`src/rtl/veda_mem_arbiter.sv`:
```
// veda_mem_arbiter: arbitrates a single-port unified instruction/data memory
// between the host program loader (port 0), the core load/store unit (port 1)
// and the core instruction fetch (port 2). Fixed priority 0 > 1 > 2, with a
// starvation guard on ports 1 and 2, and a host lock that keeps ports 1 and 2
// out for the whole of an exclusive burst program load.
module veda_mem_arbiter #(
  parameter int AW       = 9,
  parameter int DW       = 32,
  parameter int MAX_WAIT = 4
) (
  input  logic          clk,
  input  logic          rst,
  input  logic          req0,
  input  logic          req1,
  input  logic          req2,
  input  logic          we0,
  input  logic          we1,
  input  logic          we2,
  input  logic [AW-1:0] addr0,
  input  logic [AW-1:0] addr1,
  input  logic [AW-1:0] addr2,
  input  logic [DW-1:0] wdata0,
  input  logic [DW-1:0] wdata1,
  input  logic [DW-1:0] wdata2,
  input  logic          host_lock,
  output logic          gnt0,
  output logic          gnt1,
  output logic          gnt2,
  output logic          rvalid0,
  output logic          rvalid1,
  output logic          rvalid2,
  output logic [DW-1:0] rdata,
  output logic          mem_en,
  output logic          mem_we,
  output logic [AW-1:0] mem_addr,
  output logic [DW-1:0] mem_wdata,
  input  logic [DW-1:0] mem_rdata,
  output logic          locked
);

  // Wait counters are wide enough for the largest legal MAX_WAIT (15).
  localparam int            WW    = 4;
  localparam logic [WW-1:0] C_MAX = WW'(MAX_WAIT);

  logic [2:0]    w_gnt;
  logic [WW-1:0] r_wait1;
  logic [WW-1:0] r_wait2;
  logic          r_locked;
  logic [2:0]    r_rvalid;
  logic          w_mem_we;
  logic [AW-1:0] w_mem_addr;
  logic [DW-1:0] w_mem_wdata;

  // Grant selection: lock first, then starvation guard (port 1 before port 2),
  // then plain fixed priority. Nothing is granted while reset is asserted.
  always_comb begin
    w_gnt = 3'b000;
    if (rst) begin
      w_gnt = 3'b000;
    end else if (r_locked) begin
      w_gnt = {2'b00, req0};
    end else if ((r_wait1 == C_MAX) && req1) begin
      w_gnt = 3'b010;
    end else if ((r_wait2 == C_MAX) && req2) begin
      w_gnt = 3'b100;
    end else if (req0) begin
      w_gnt = 3'b001;
    end else if (req1) begin
      w_gnt = 3'b010;
    end else if (req2) begin
      w_gnt = 3'b100;
    end else begin
      w_gnt = 3'b000;
    end
  end

  // Route the granted port's command onto the memory bus; idle bus is all zero.
  always_comb begin
    w_mem_we    = 1'b0;
    w_mem_addr  = {AW{1'b0}};
    w_mem_wdata = {DW{1'b0}};
    case (w_gnt)
      3'b001: begin
        w_mem_we    = we0;
        w_mem_addr  = addr0;
        w_mem_wdata = wdata0;
      end
      3'b010: begin
        w_mem_we    = we1;
        w_mem_addr  = addr1;
        w_mem_wdata = wdata1;
      end
      3'b100: begin
        w_mem_we    = we2;
        w_mem_addr  = addr2;
        w_mem_wdata = wdata2;
      end
      default: begin
        w_mem_we    = 1'b0;
        w_mem_addr  = {AW{1'b0}};
        w_mem_wdata = {DW{1'b0}};
      end
    endcase
  end

  // Starvation counters: count denied request cycles, saturate, clear on grant or idle.
  always_ff @(posedge clk) begin
    if (rst) begin
      r_wait1 <= {WW{1'b0}};
      r_wait2 <= {WW{1'b0}};
    end else begin
      if (req1 && !w_gnt[1]) begin
        r_wait1 <= (r_wait1 == C_MAX) ? r_wait1 : r_wait1 + 4'd1;
      end else begin
        r_wait1 <= {WW{1'b0}};
      end
      if (req2 && !w_gnt[2]) begin
        r_wait2 <= (r_wait2 == C_MAX) ? r_wait2 : r_wait2 + 4'd1;
      end else begin
        r_wait2 <= {WW{1'b0}};
      end
    end
  end

  // Host lock: taken on an accepted host access with host_lock, dropped as soon as host_lock falls.
  always_ff @(posedge clk) begin
    if (rst) begin
      r_locked <= 1'b0;
    end else if (!host_lock) begin
      r_locked <= 1'b0;
    end else if (req0 && w_gnt[0]) begin
      r_locked <= 1'b1;
    end else begin
      r_locked <= r_locked;
    end
  end

  // Read return tracking: remember which port had a read accepted this edge.
  always_ff @(posedge clk) begin
    if (rst) begin
      r_rvalid <= 3'b000;
    end else begin
      r_rvalid <= w_gnt & {~we2, ~we1, ~we0};
    end
  end

  assign gnt0      = w_gnt[0];
  assign gnt1      = w_gnt[1];
  assign gnt2      = w_gnt[2];
  assign mem_en    = |w_gnt;
  assign mem_we    = w_mem_we;
  assign mem_addr  = w_mem_addr;
  assign mem_wdata = w_mem_wdata;
  assign rdata     = mem_rdata;
  assign locked    = r_locked;
  // A read accepted just before reset must not surface while reset is held.
  assign rvalid0   = r_rvalid[0] & ~rst;
  assign rvalid1   = r_rvalid[1] & ~rst;
  assign rvalid2   = r_rvalid[2] & ~rst;

endmodule

```
`config.mk`:
```
export PLATFORM = ihp-sg13g2
export DESIGN_NAME = veda_mem_arbiter
export DESIGN_NICKNAME = d
export VERILOG_FILES = /design/src/rtl/veda_mem_arbiter.sv
export SDC_FILE = /design/constraint.sdc
export NUM_CORES = 1
export LEC_CHECK = 0
export BUFFER_PORTS_ARGS = -buffer_cell sg13g2_buf_4
export CAP_MARGIN = 20
export CELL_PAD_IN_SITES_DETAIL_PLACEMENT = 0
export CELL_PAD_IN_SITES_GLOBAL_PLACEMENT = 1
export CORE_UTILIZATION = 21
export DETAILED_ROUTE_END_ITERATION = 7
export GPL_TIMING_DRIVEN = 0
export PLACE_DENSITY_LB_ADDON = 0.1
export SLEW_MARGIN = 10
export SYNTH_ARGS = -nofsm -noshare
export SYNTH_HDL_FRONTEND = slang
export SYNTH_SLANG_ARGS = --single-unit
```
`constraint.sdc`:
```
create_clock -name clk -period 2 [get_ports clk]
set_clock_uncertainty 0.2 [all_clocks]
set_input_delay 0.4 -clock clk [delete_from_list [all_inputs] [get_ports clk]]
set_output_delay 0.4 -clock clk [all_outputs]
set_load 0.03 [all_outputs]
```
; Yosys cells after proc, flatten, opt, wreduce, memory -nomap -nowiden
; Cells that the tools add are included.
; W data, S select, Z words.
[word_totals]
ff_bits = 12
output_inout_bits = 82
input_bits = 164
elab_cells = 43
[classes]
eq_ne = 5
n_bitwise = 11
n_addsub = 2
n_reduce_logical = 11
n_mux = 10
[ops]
columns = cell, count
row1 = $pmux W32 S3, 1
row2 = $pmux W9 S3, 1
row3 = $mux W3, 7
row4 = $add A4 B1 Y4 const B, 2
row5 = $eq A4 B3 Y1 const B, 2
row6 = $not A1 Y1, 7
row7 = $reduce_or A2 Y1, 3
row8 = $logic_and A1 B1 Y1, 5
row9 = $and A1 B1 Y1, 3
row10 = $and A3 B3 Y3, 1
row11 = $eq A3 B1 Y1 const B, 1
row12 = $eq A3 B2 Y1 const B, 1
row13 = $eq A3 B3 Y1 const B, 1
row14 = $pmux W1 S3, 1
row15 = $reduce_or A3 Y1, 1
row16 = $logic_not A1 Y1, 2

; Longest topological paths before layout
; Gate-level depths: netlist of the first run.
[depth]
word_depth = 11
depth_mapped = 7
ltp_nobuf = 5

; Least setup slack after synthesis of the first run
; OpenSTA, ideal clock, no wires.
[synth_timing]
kind = input to output
startpoint = input port req2
endpoint = output port mem_addr[2]
path_buffers = 2
t_arrival_ps = 1198
cell_stages = 7
slack_ps = 202
required_ps = 1400
cell_sequence = nand2b_1 > or3_1 > a221oi_1 > buf_8 > buf_16 > a22oi_1 > nand2_1
[synth_via]
elab_chain_cells = 9
elab_cells_between_ends = 12
[synth_lines]
columns = item, line_no
row1 = "start, declared", 15  ; input logic req2,
row2 = $mux W3, 70  ; end else if (req2) begin
row3 = $mux W3, 68  ; end else if (req1) begin
row4 = $mux W3, 66  ; end else if (req0) begin
row5 = $mux W3 *, 64  ; end else if ((r_wait2 == C_MAX) && req2) begin
row6 = $mux W3 *, 62  ; end else if ((r_wait1 == C_MAX) && req1) begin
row7 = $mux W3 *, 60  ; end else if (r_locked) begin
row8 = $mux W3 *, 58  ; if (rst) begin
row9 = via gnt2, 28  ; output logic gnt2,
row10 = $eq A3 B3 Y1 (tied with other cells), 82  ; case (w_gnt)
row11 = $pmux W9 S3 *, 82
row12 = "end, declared", 35  ; output logic [AW-1:0] mem_addr,
; Mark *: on every way through the listed nets, which the timed path passes. The rest lies on a longest branch.

; Worst setup path in the final report of the first run
[layout_timing]
startpoint = input port req2
endpoint = output port mem_wdata[19]
[layout_via]
elab_chain_cells = 9
elab_cells_between_ends = 12
[layout_lines]
columns = item, line_no
row1 = $mux W3, 70
row2 = $mux W3, 68
row3 = $mux W3, 66
row4 = $mux W3 *, 64
row5 = $mux W3 *, 62
row6 = $mux W3 *, 60
row7 = $mux W3 *, 58
row8 = $eq A3 B3 Y1 (tied with other cells), 82
row9 = $pmux W32 S3 *, 82
row10 = "end, declared", 36  ; output logic [DW-1:0] mem_wdata,
; Mark *: on every way between the ends. The rest lies on a longest branch, timed or not.

==> results.env, run 1 <==
MAX_CAP_VIOL_COUNT=0
FINAL_WEIGHTED_CONGESTION_IN_ROUTABILITY_DRIVEN_PLACEMENT=0.6151
FINAL_COMMON_CELL='buf_4'
HPWL_AFTER_DETAILED_PLACEMENT_MM=12.29
POWER_PER_CELL_AREA_nW_PER_UM2=141.0
PLACED_AREA_SQ_UM=6129
CRIT_PATH_MAX_FANOUT=8
ROUTE.ANTENNA.REMAINING_NETS=0
SETUP_VIOLS_FINAL=35
YS_FF_LATCH=12
DIE_H_UM=151.5
YOSYSUNIQUECELLTYPES=25
DETAIL_ROUTE.DRC_VIOLATIONS=0
SLEW_HEADROOM_PCT=91.67
WORSTHOLDPATHTYPE='reg -> reg'
PEAKVDDDROP_uV=4830
DESIGN.DIE.AREA_SQ_UM=22940
HTREE_LEVELS=1
CLKLATENCYLATEPIN_NS=0.17
FIN_TNS_SETUP_NS=-0.8772
FINALWORSTPATHREQUIREDPERIOD_NS=2.048
DRV_FANOUT=0
OUTCOME='complete, but fails checks'
FINAL_CELL_MIX='176 x buf_4, 48 x buf_8, 47 x buf_1'
CORE_SQ_UM=13170
WORST_R2R_STARTPOINT='r_wait2[1]$_SDFFE_PP0N_'
FINAL_DESIGN_AREA_NO_FILL_SQ_UM=7405
VIAS_PER_CELL=4.723
CLOCK.FMAX_MHz=488.2
SYNTH-SEQ-AREA-SHARE_PCT=20.65
CLOCK_TREE.BUFFER_DEPTH=2
DETAIL_ROUTE.WIRELENGTH_MM=14.37
PATH_CLK_SLEW_NS=0.05
START_KIND='input pin'
GRT_START_MAX_NET_PINS=9
CP.REQUIRED_NS=1.40
GLOBAL_ROUTE.OVERFLOW_TOTAL=0
TRITONCTS.NUM_BUFFERS=3
UTILIZATION_PCT=56.21
PLACE.PORT_BUFFERS=213
DIE_X_UM=151.5
TRITONCTS='done'
GRT_FIRST_PASS_WIRELENGTH_MM=20.34
AVGROUTEDWIREPERCELL_UM=29.09
FILLERS=742
DETAIL_ROUTE.ITER0.VIOLATIONS=104
MIN-DELAY-START='r_wait2[0]$_SDFFE_PP0N_'
VIA_COUNT=2333
CLOCK_TREE.ROOT_CELL='buf_4'
GROUTE.LAYER.METAL4.USAGE_PCT=0
GRT_BUSIEST_LAYER='Metal2'
SHARE_OF_POST_ROUTE_CELLS_WITH_DRIVE_STRENGTH_ABOVE_1_PCT=60.53
FAILED_CHECKS='setup timing'
CTS_HOLD_BUFFERS=0
FIRST_GLOBAL_VIAS=2558
ANTENNA_VIOLATIONS_BEFORE_REPAIR=0
START_UTIL_PCT=21.63
WORST_SETUP_PATH_END_KIND='primary output'
IOS=246
ROWS=30
SYNTHESIS.AREA_SQ_UM=2849
TRACK_USAGE_PCT=8.019
USE_METAL2_PCT=22.81
LEAKAGEPOWER_uW=0.4654
CLOCK_SINKS=12
SETUP_REPAIR_AFTER_GLOBAL_ROUTING_MISSED_ITS_MARGIN='true'
ANTENNA_CELLS=0
SETUP_SLACK_NS=-0.04825
FINAL_NET_COUNT=660
CRITICAL_PATH.STARTPOINT='req2'
NUM_TAP_CELLS=0
POST_SYNTH.CELL_AREA_AVG_SQ_UM=11.97
SYNTH_WARNINGS=1
DRT_FIRST_PASS_ITERS=4
GRT_USE_METAL3_PCT=10.78
FINALHOLDVIOLCOUNT=0
ENDPOINT_ARRIVAL_TIME_ON_THE_CRITICAL_PATH_NS=1.45
FINALCRITPERIODSHARE_PCT=102.4
MAXSLEWVIOLCOUNT=0
CRITPATHKIND='in -> out'
SYN_INST=238
WORST-SLEW-PIN-TRANSITION_NS=0.2089
SYN2LAYOUT_AREA_GROWTH_PCT=159.9
## synth_stat cells (all sizes together)
| master | count | area (sq um) |
|---|---|---|
| o21ai | 1 | 9.072 |
| nor3 | 4 | 36.29 |
| or2 | 1 | 9.072 |
| dfrbpq | 12 | 587.9 |
| nor4 | 4 | 54.43 |
| or3 | 2 | 25.40 |
| a221oi | 1 | 14.52 |
| inv | 3 | 16.33 |
| buf | 47 | 665.9 |
| tiehi | 1 | 7.258 |
| nor2b | 7 | 67.13 |
| a22oi | 43 | 466.5 |
| xor2 | 4 | 58.06 |
| nand2 | 86 | 624.2 |
| nand2b | 5 | 56.25 |
| a21o | 1 | 12.70 |
| nor2 | 11 | 79.83 |
| nand3 | 3 | 27.22 |
| xnor2 | 2 | 29.03 |
## through the flow
step / std cells / hold WS (ns) / setup WS (ns) / total power, uW
6_report: 494 / 0.08969 / -0.04825 / 1044
5_1_grt: 494 / 0.1123 / -0.1337 / 1086
4_1_cts: 486 / 0.09385 / -0.05056 / 1016
3_5_place_dp: 477 / 0.1165 / -0.5844 / 818.6
3_3_place_gp: 462 / 0.1202 / 0.008305 / 809.6
2_1_floorplan: 249 / 0.08346 / 0.2017 / 535.3
## path summary, 6_finish.rpt
check,slack [ns],cells past startpoint,end
setup reg to reg,0.60,9,r_rvalid[0]$_SDFF_PP0_
setup / recovery,-0.05,11,mem_wdata[19]
hold reg to reg,0.09,1,r_wait2[0]$_SDFFE_PP0N_
hold / removal,0.09,1,r_wait2[0]$_SDFFE_PP0N_
## power breakdown
part | internal (uW) | switching, uW
clock | 55.2 | 49.1
combinational | 372 | 232
sequential | 331 | 3.37
total | 759 | 285
## area by class of cell
cell class	count	area (sq um)	share of cell area, %
buffer	46	765.7	10.34
timing repair buffer	243	4135	55.84
sequential	12	595.1	8.037
tie	12	87.09	1.176
multi-input combinational	175	1762	23.79
clock buffer	3	43.55	0.5881
inverter	3	16.33	0.2205
## critical path, stage by stage
cell	delay, ns
buf_16	0.05
nand2b_1	0.07
or3_1	0.17
a221oi_1	0.20
buf_8	0.13
buf_16	0.08
buf_16	0.07
buf_16	0.07
a22oi_1	0.07
nand2_2	0.06
buf_8	0.08
## logic make-up after synthesis
family                 synth area share [%]
buffers and inverters                 23.96
AND/OR/NAND/NOR                       34.41
XOR/XNOR                              3.059
flip-flops                            20.65
AO/OA/AOI/OAI                         17.66
other                                0.2549
## flip-flops by register name, summed over array words and instances (netlist names)
register / count
locked: 1
r_rvalid: 3
r_wait1: 4
r_wait2: 4
## metal layers
layer	vias up	wire, um
Metal1	1292	-
Metal2	1007	8862
Metal3	34	5290
Metal4	0	217
Metal5	-	0
## repair_timing
action | in CTS | in global routing
setup buffers | 7 | 8
endpoints found under the setup margin | 46 | 44
resized for setup | 113 | 38
pin swaps | 25 | 41
No activity file was read; power rests on OpenSTA's default activity.
==> inputs of run 2 (changes only) <==
Settings changed: BUFFER_PORTS_ARGS -buffer_cell sg13g2_buf_4 to default, CELL_PAD_IN_SITES_DETAIL_PLACEMENT 0 to default, CELL_PAD_IN_SITES_GLOBAL_PLACEMENT 1 to default, CORE_UTILIZATION 21 to 45, DONT_BUFFER_PORTS from default to 1, PLACE_DENSITY_LB_ADDON 0.1 to default.
==> run 2 against run 1 <==
- routed wire length fell by 28%
- die area down 43%
- largest power group is now registers
- largest cell class is now multi-input gates
- hold slack got worse by 0.021 ns
- critical path type is now reg -> out
- the run now ends clean
==> results.env, run 2 (synthesis results as in run 1) <==
OUTCOME='finished, final reports clean'
CRIT_PATH_MAX_FANOUT=8
HTREE_LEVELS=1
CP_SLOWEST_STAGE_DELAY_NS=0.20
SWITCHING_SHARE_PCT=32.09
WHS_NS=0.06840
CLOCK.FMAX_MHz=503.0
DRV_FANOUT=0
LARGESTREGISTERS='r_wait1 (4), r_wait2 (4), r_rvalid (3)'
GRT_FIRST_PASS_WIRELENGTH_MM=13.54
GLOBAL_ROUTE.OVERFLOW_TOTAL=0
WORST_SETUP_PATH_END_KIND='primary output'
MAX_CAP_VIOL_COUNT=0
HPWL_AFTER_DETAILED_PLACEMENT_MM=8.979
VIA_COUNT=1680
CLOCK_TREE.BUFFER_DEPTH=2
WORSTHOLDPATHTYPE='in -> reg'
ANTENNA_CELLS=0
REG2REG_SLACK_NS=0.64
CTS_HOLD_BUFFERS=0
DETAIL_ROUTE.DRC_VIOLATIONS=0
PATH_CLK_SLEW_NS=0.05
FINAL_CELL_MIX='48 x nand2_1, 43 x a22oi_1, 43 x buf_1'
SYN2LAYOUT_AREA_GROWTH_PCT=28.92
ROWS=20
NETSWITCHINGPOWER_uW=228.2
DIE_X_UM=114.6
PEAKVDDDROP_uV=1184
FINALWORSTPATHREQUIREDPERIOD_NS=1.988
TRACK_USAGE_PCT=9.591
ANTENNA_VIOLATIONS_BEFORE_REPAIR=0
DETAIL_ROUTE.ITER0.VIOLATIONS=80
ENDPOINT_ARRIVAL_TIME_ON_THE_CRITICAL_PATH_NS=1.39
SETUP_VIOLS_FINAL=0
MAXSLEWVIOLCOUNT=0
FINAL_WEIGHTED_CONGESTION_IN_ROUTABILITY_DRIVEN_PLACEMENT=0.6434
POWER.CLOCK.FRACTION_PCT=15.3
ROUTE.ANTENNA.REMAINING_NETS=0
COMBINATIONALPOWERSHARE_PCT=37.6
FINAL_NET_COUNT=443
FINAL_COMMON_CELL='nand2_1'
CLOCK_TREE.ROOT_CELL='buf_4'
SLEW_HEADROOM_PCT=87.69
FIRST_GLOBAL_VIAS=1750
PLACE.PORT_BUFFERS=0
DRT_FIRST_PASS_ITERS=4
NUM_TAP_CELLS=0
CRITPATHKIND='reg -> out'
POWER_PER_CELL_AREA_nW_PER_UM2=193.6
TRITONCTS='done'
INTPOWER_uW=482.7
DETAIL_ROUTE.WIRELENGTH_MM=10.32
SLOWEST_STAGE='dfrbpq_2'
TRITONCTS.NUM_BUFFERS=3
DESIGN.DIE.AREA_SQ_UM=13120
FINALHOLDVIOLCOUNT=0
UTILIZATION_PCT=61.33
CORE_SQ_UM=5988
CRIT_PATH_CELL_CHAIN='nand2b_2 > or3_1 > buf_1 > a21o_1 > buf_2 > buf_8 > buf_2 > buf_4 > nand2_1 > nand2_2'
DIE_H_UM=114.6
SHARE_SEQ_OF_TOTAL_POWER_PCT=47.1
CP.REQUIRED_NS=1.40
GRT_START_MAX_NET_PINS=9
START_KIND='flop'
FILLERS=342
CLOCK_SINKS=12
CLKLATENCYLATEPIN_NS=0.17
LEAKAGEPOWER_uW=0.1781
WORST_PATH_MOST_REPEATED_CELL='buf_2'
WORSTPATHBUFFERINVERTERCOUNT=5
FINALCRITPERIODSHARE_PCT=99.39
VIAS_PER_CELL=6.065
WORST-SLEW-PIN-TRANSITION_NS=0.3087
SHARE_OF_POST_ROUTE_CELLS_WITH_DRIVE_STRENGTH_ABOVE_1_PCT=31.41
CRITICAL-PATH-TOP-DELAY-FAMILY='simple AND/OR/NAND/NOR gates'
SETUP_REPAIR_AFTER_GLOBAL_ROUTING_MISSED_ITS_MARGIN='true'
START_UTIL_PCT=47.58
AVGROUTEDWIREPERCELL_UM=37.24
IOS=246
==> run 2: changes by cell type in the layout (fill, tap and decap cells not counted), moves of 3 or more <==
cell,previous run,this run
buf_8,48,9
buf_4,176,7
buf_1,47,43
buf_2,1,4
nand2_2,41,38
nand2_1,45,48
buf_16,20,12
==> run 2: cell type report <==
| class | count | area (sq um) | area share (%) |
|---|---|---|---|
| sequential | 12 | 596.9 | 16.25 |
| clock buffer | 3 | 43.55 | 1.186 |
| inverter | 3 | 16.33 | 0.4447 |
| multi-input combinational | 175 | 1765 | 48.07 |
| tie | 12 | 87.09 | 2.372 |
| buffer | 46 | 635.0 | 17.29 |
| timing repair buffer | 26 | 528.0 | 14.38 |
==> run 2: worst paths after layout <==
path                           startpoint                      end  cells after the start
hold / removal                        we2   r_rvalid[2]$_SDFF_PP0_                      1
hold reg to reg   r_wait1[0]$_SDFFE_PP0N_  r_wait1[0]$_SDFFE_PP0N_                      1
setup reg to reg  r_wait2[1]$_SDFFE_PP0N_  r_wait2[1]$_SDFFE_PP0N_                      7
setup / recovery  r_wait2[1]$_SDFFE_PP0N_             mem_wdata[9]                     10
==> run 2: worst register-to-register path, stage delays in order (launching register included) <==
cell,delay (ns)
dfrbpq_2,0.20
nand2b_2,0.12
or3_1,0.16
a221oi_1,0.19
buf_8,0.13
buf_1,0.09
nand2b_2,0.12
nor2_1,0.05
==> run 2: power by group through the flow <==
stage / Combinational (uW) / Sequential, uW / Clock, uW
final: 267 / 335 / 109
after global placement: 223 / 338 / 0
after CTS: 255 / 335 / 112
after detailed placement: 228 / 339 / 0
after global routing: 281 / 335 / 122
after floorplan: 198 / 337 / 0
==> run 2: layer usage <==
metal	vias to the layer above	wire length (um)	track usage, %
Metal4	0	156	0
Metal2	788	5744	25.12
Metal3	37	4415	14.51
Metal1	855	-	-
Metal5	-	0	0
==> run 2: repair_timing <==
action,4_1_cts,5_1_grt
endpoints found under the setup margin,45,38
gates resized for setup,82,17
endpoints found under the hold margin,0,0
setup buffers,5,6
pin swaps,14,29
==> run 2: metrics by stage <==
step / setup slack, ns / area (sq um) / cells / total power [uW] / setup TNS, ns
after floorplan: 0.2017 / 2928 / 249 / 535.3 / 0
after global placement: 0.08971 / 2928 / 249 / 561.2 / 0
after detailed placement: -0.5769 / 3037 / 264 / 567.0 / -17.77
after CTS: 0.004894 / 3467 / 272 / 702.7 / 0
after global routing: -0.06850 / 3672 / 277 / 738.0 / -1.475
final: 0.01210 / 3672 / 277 / 711.0 / 0
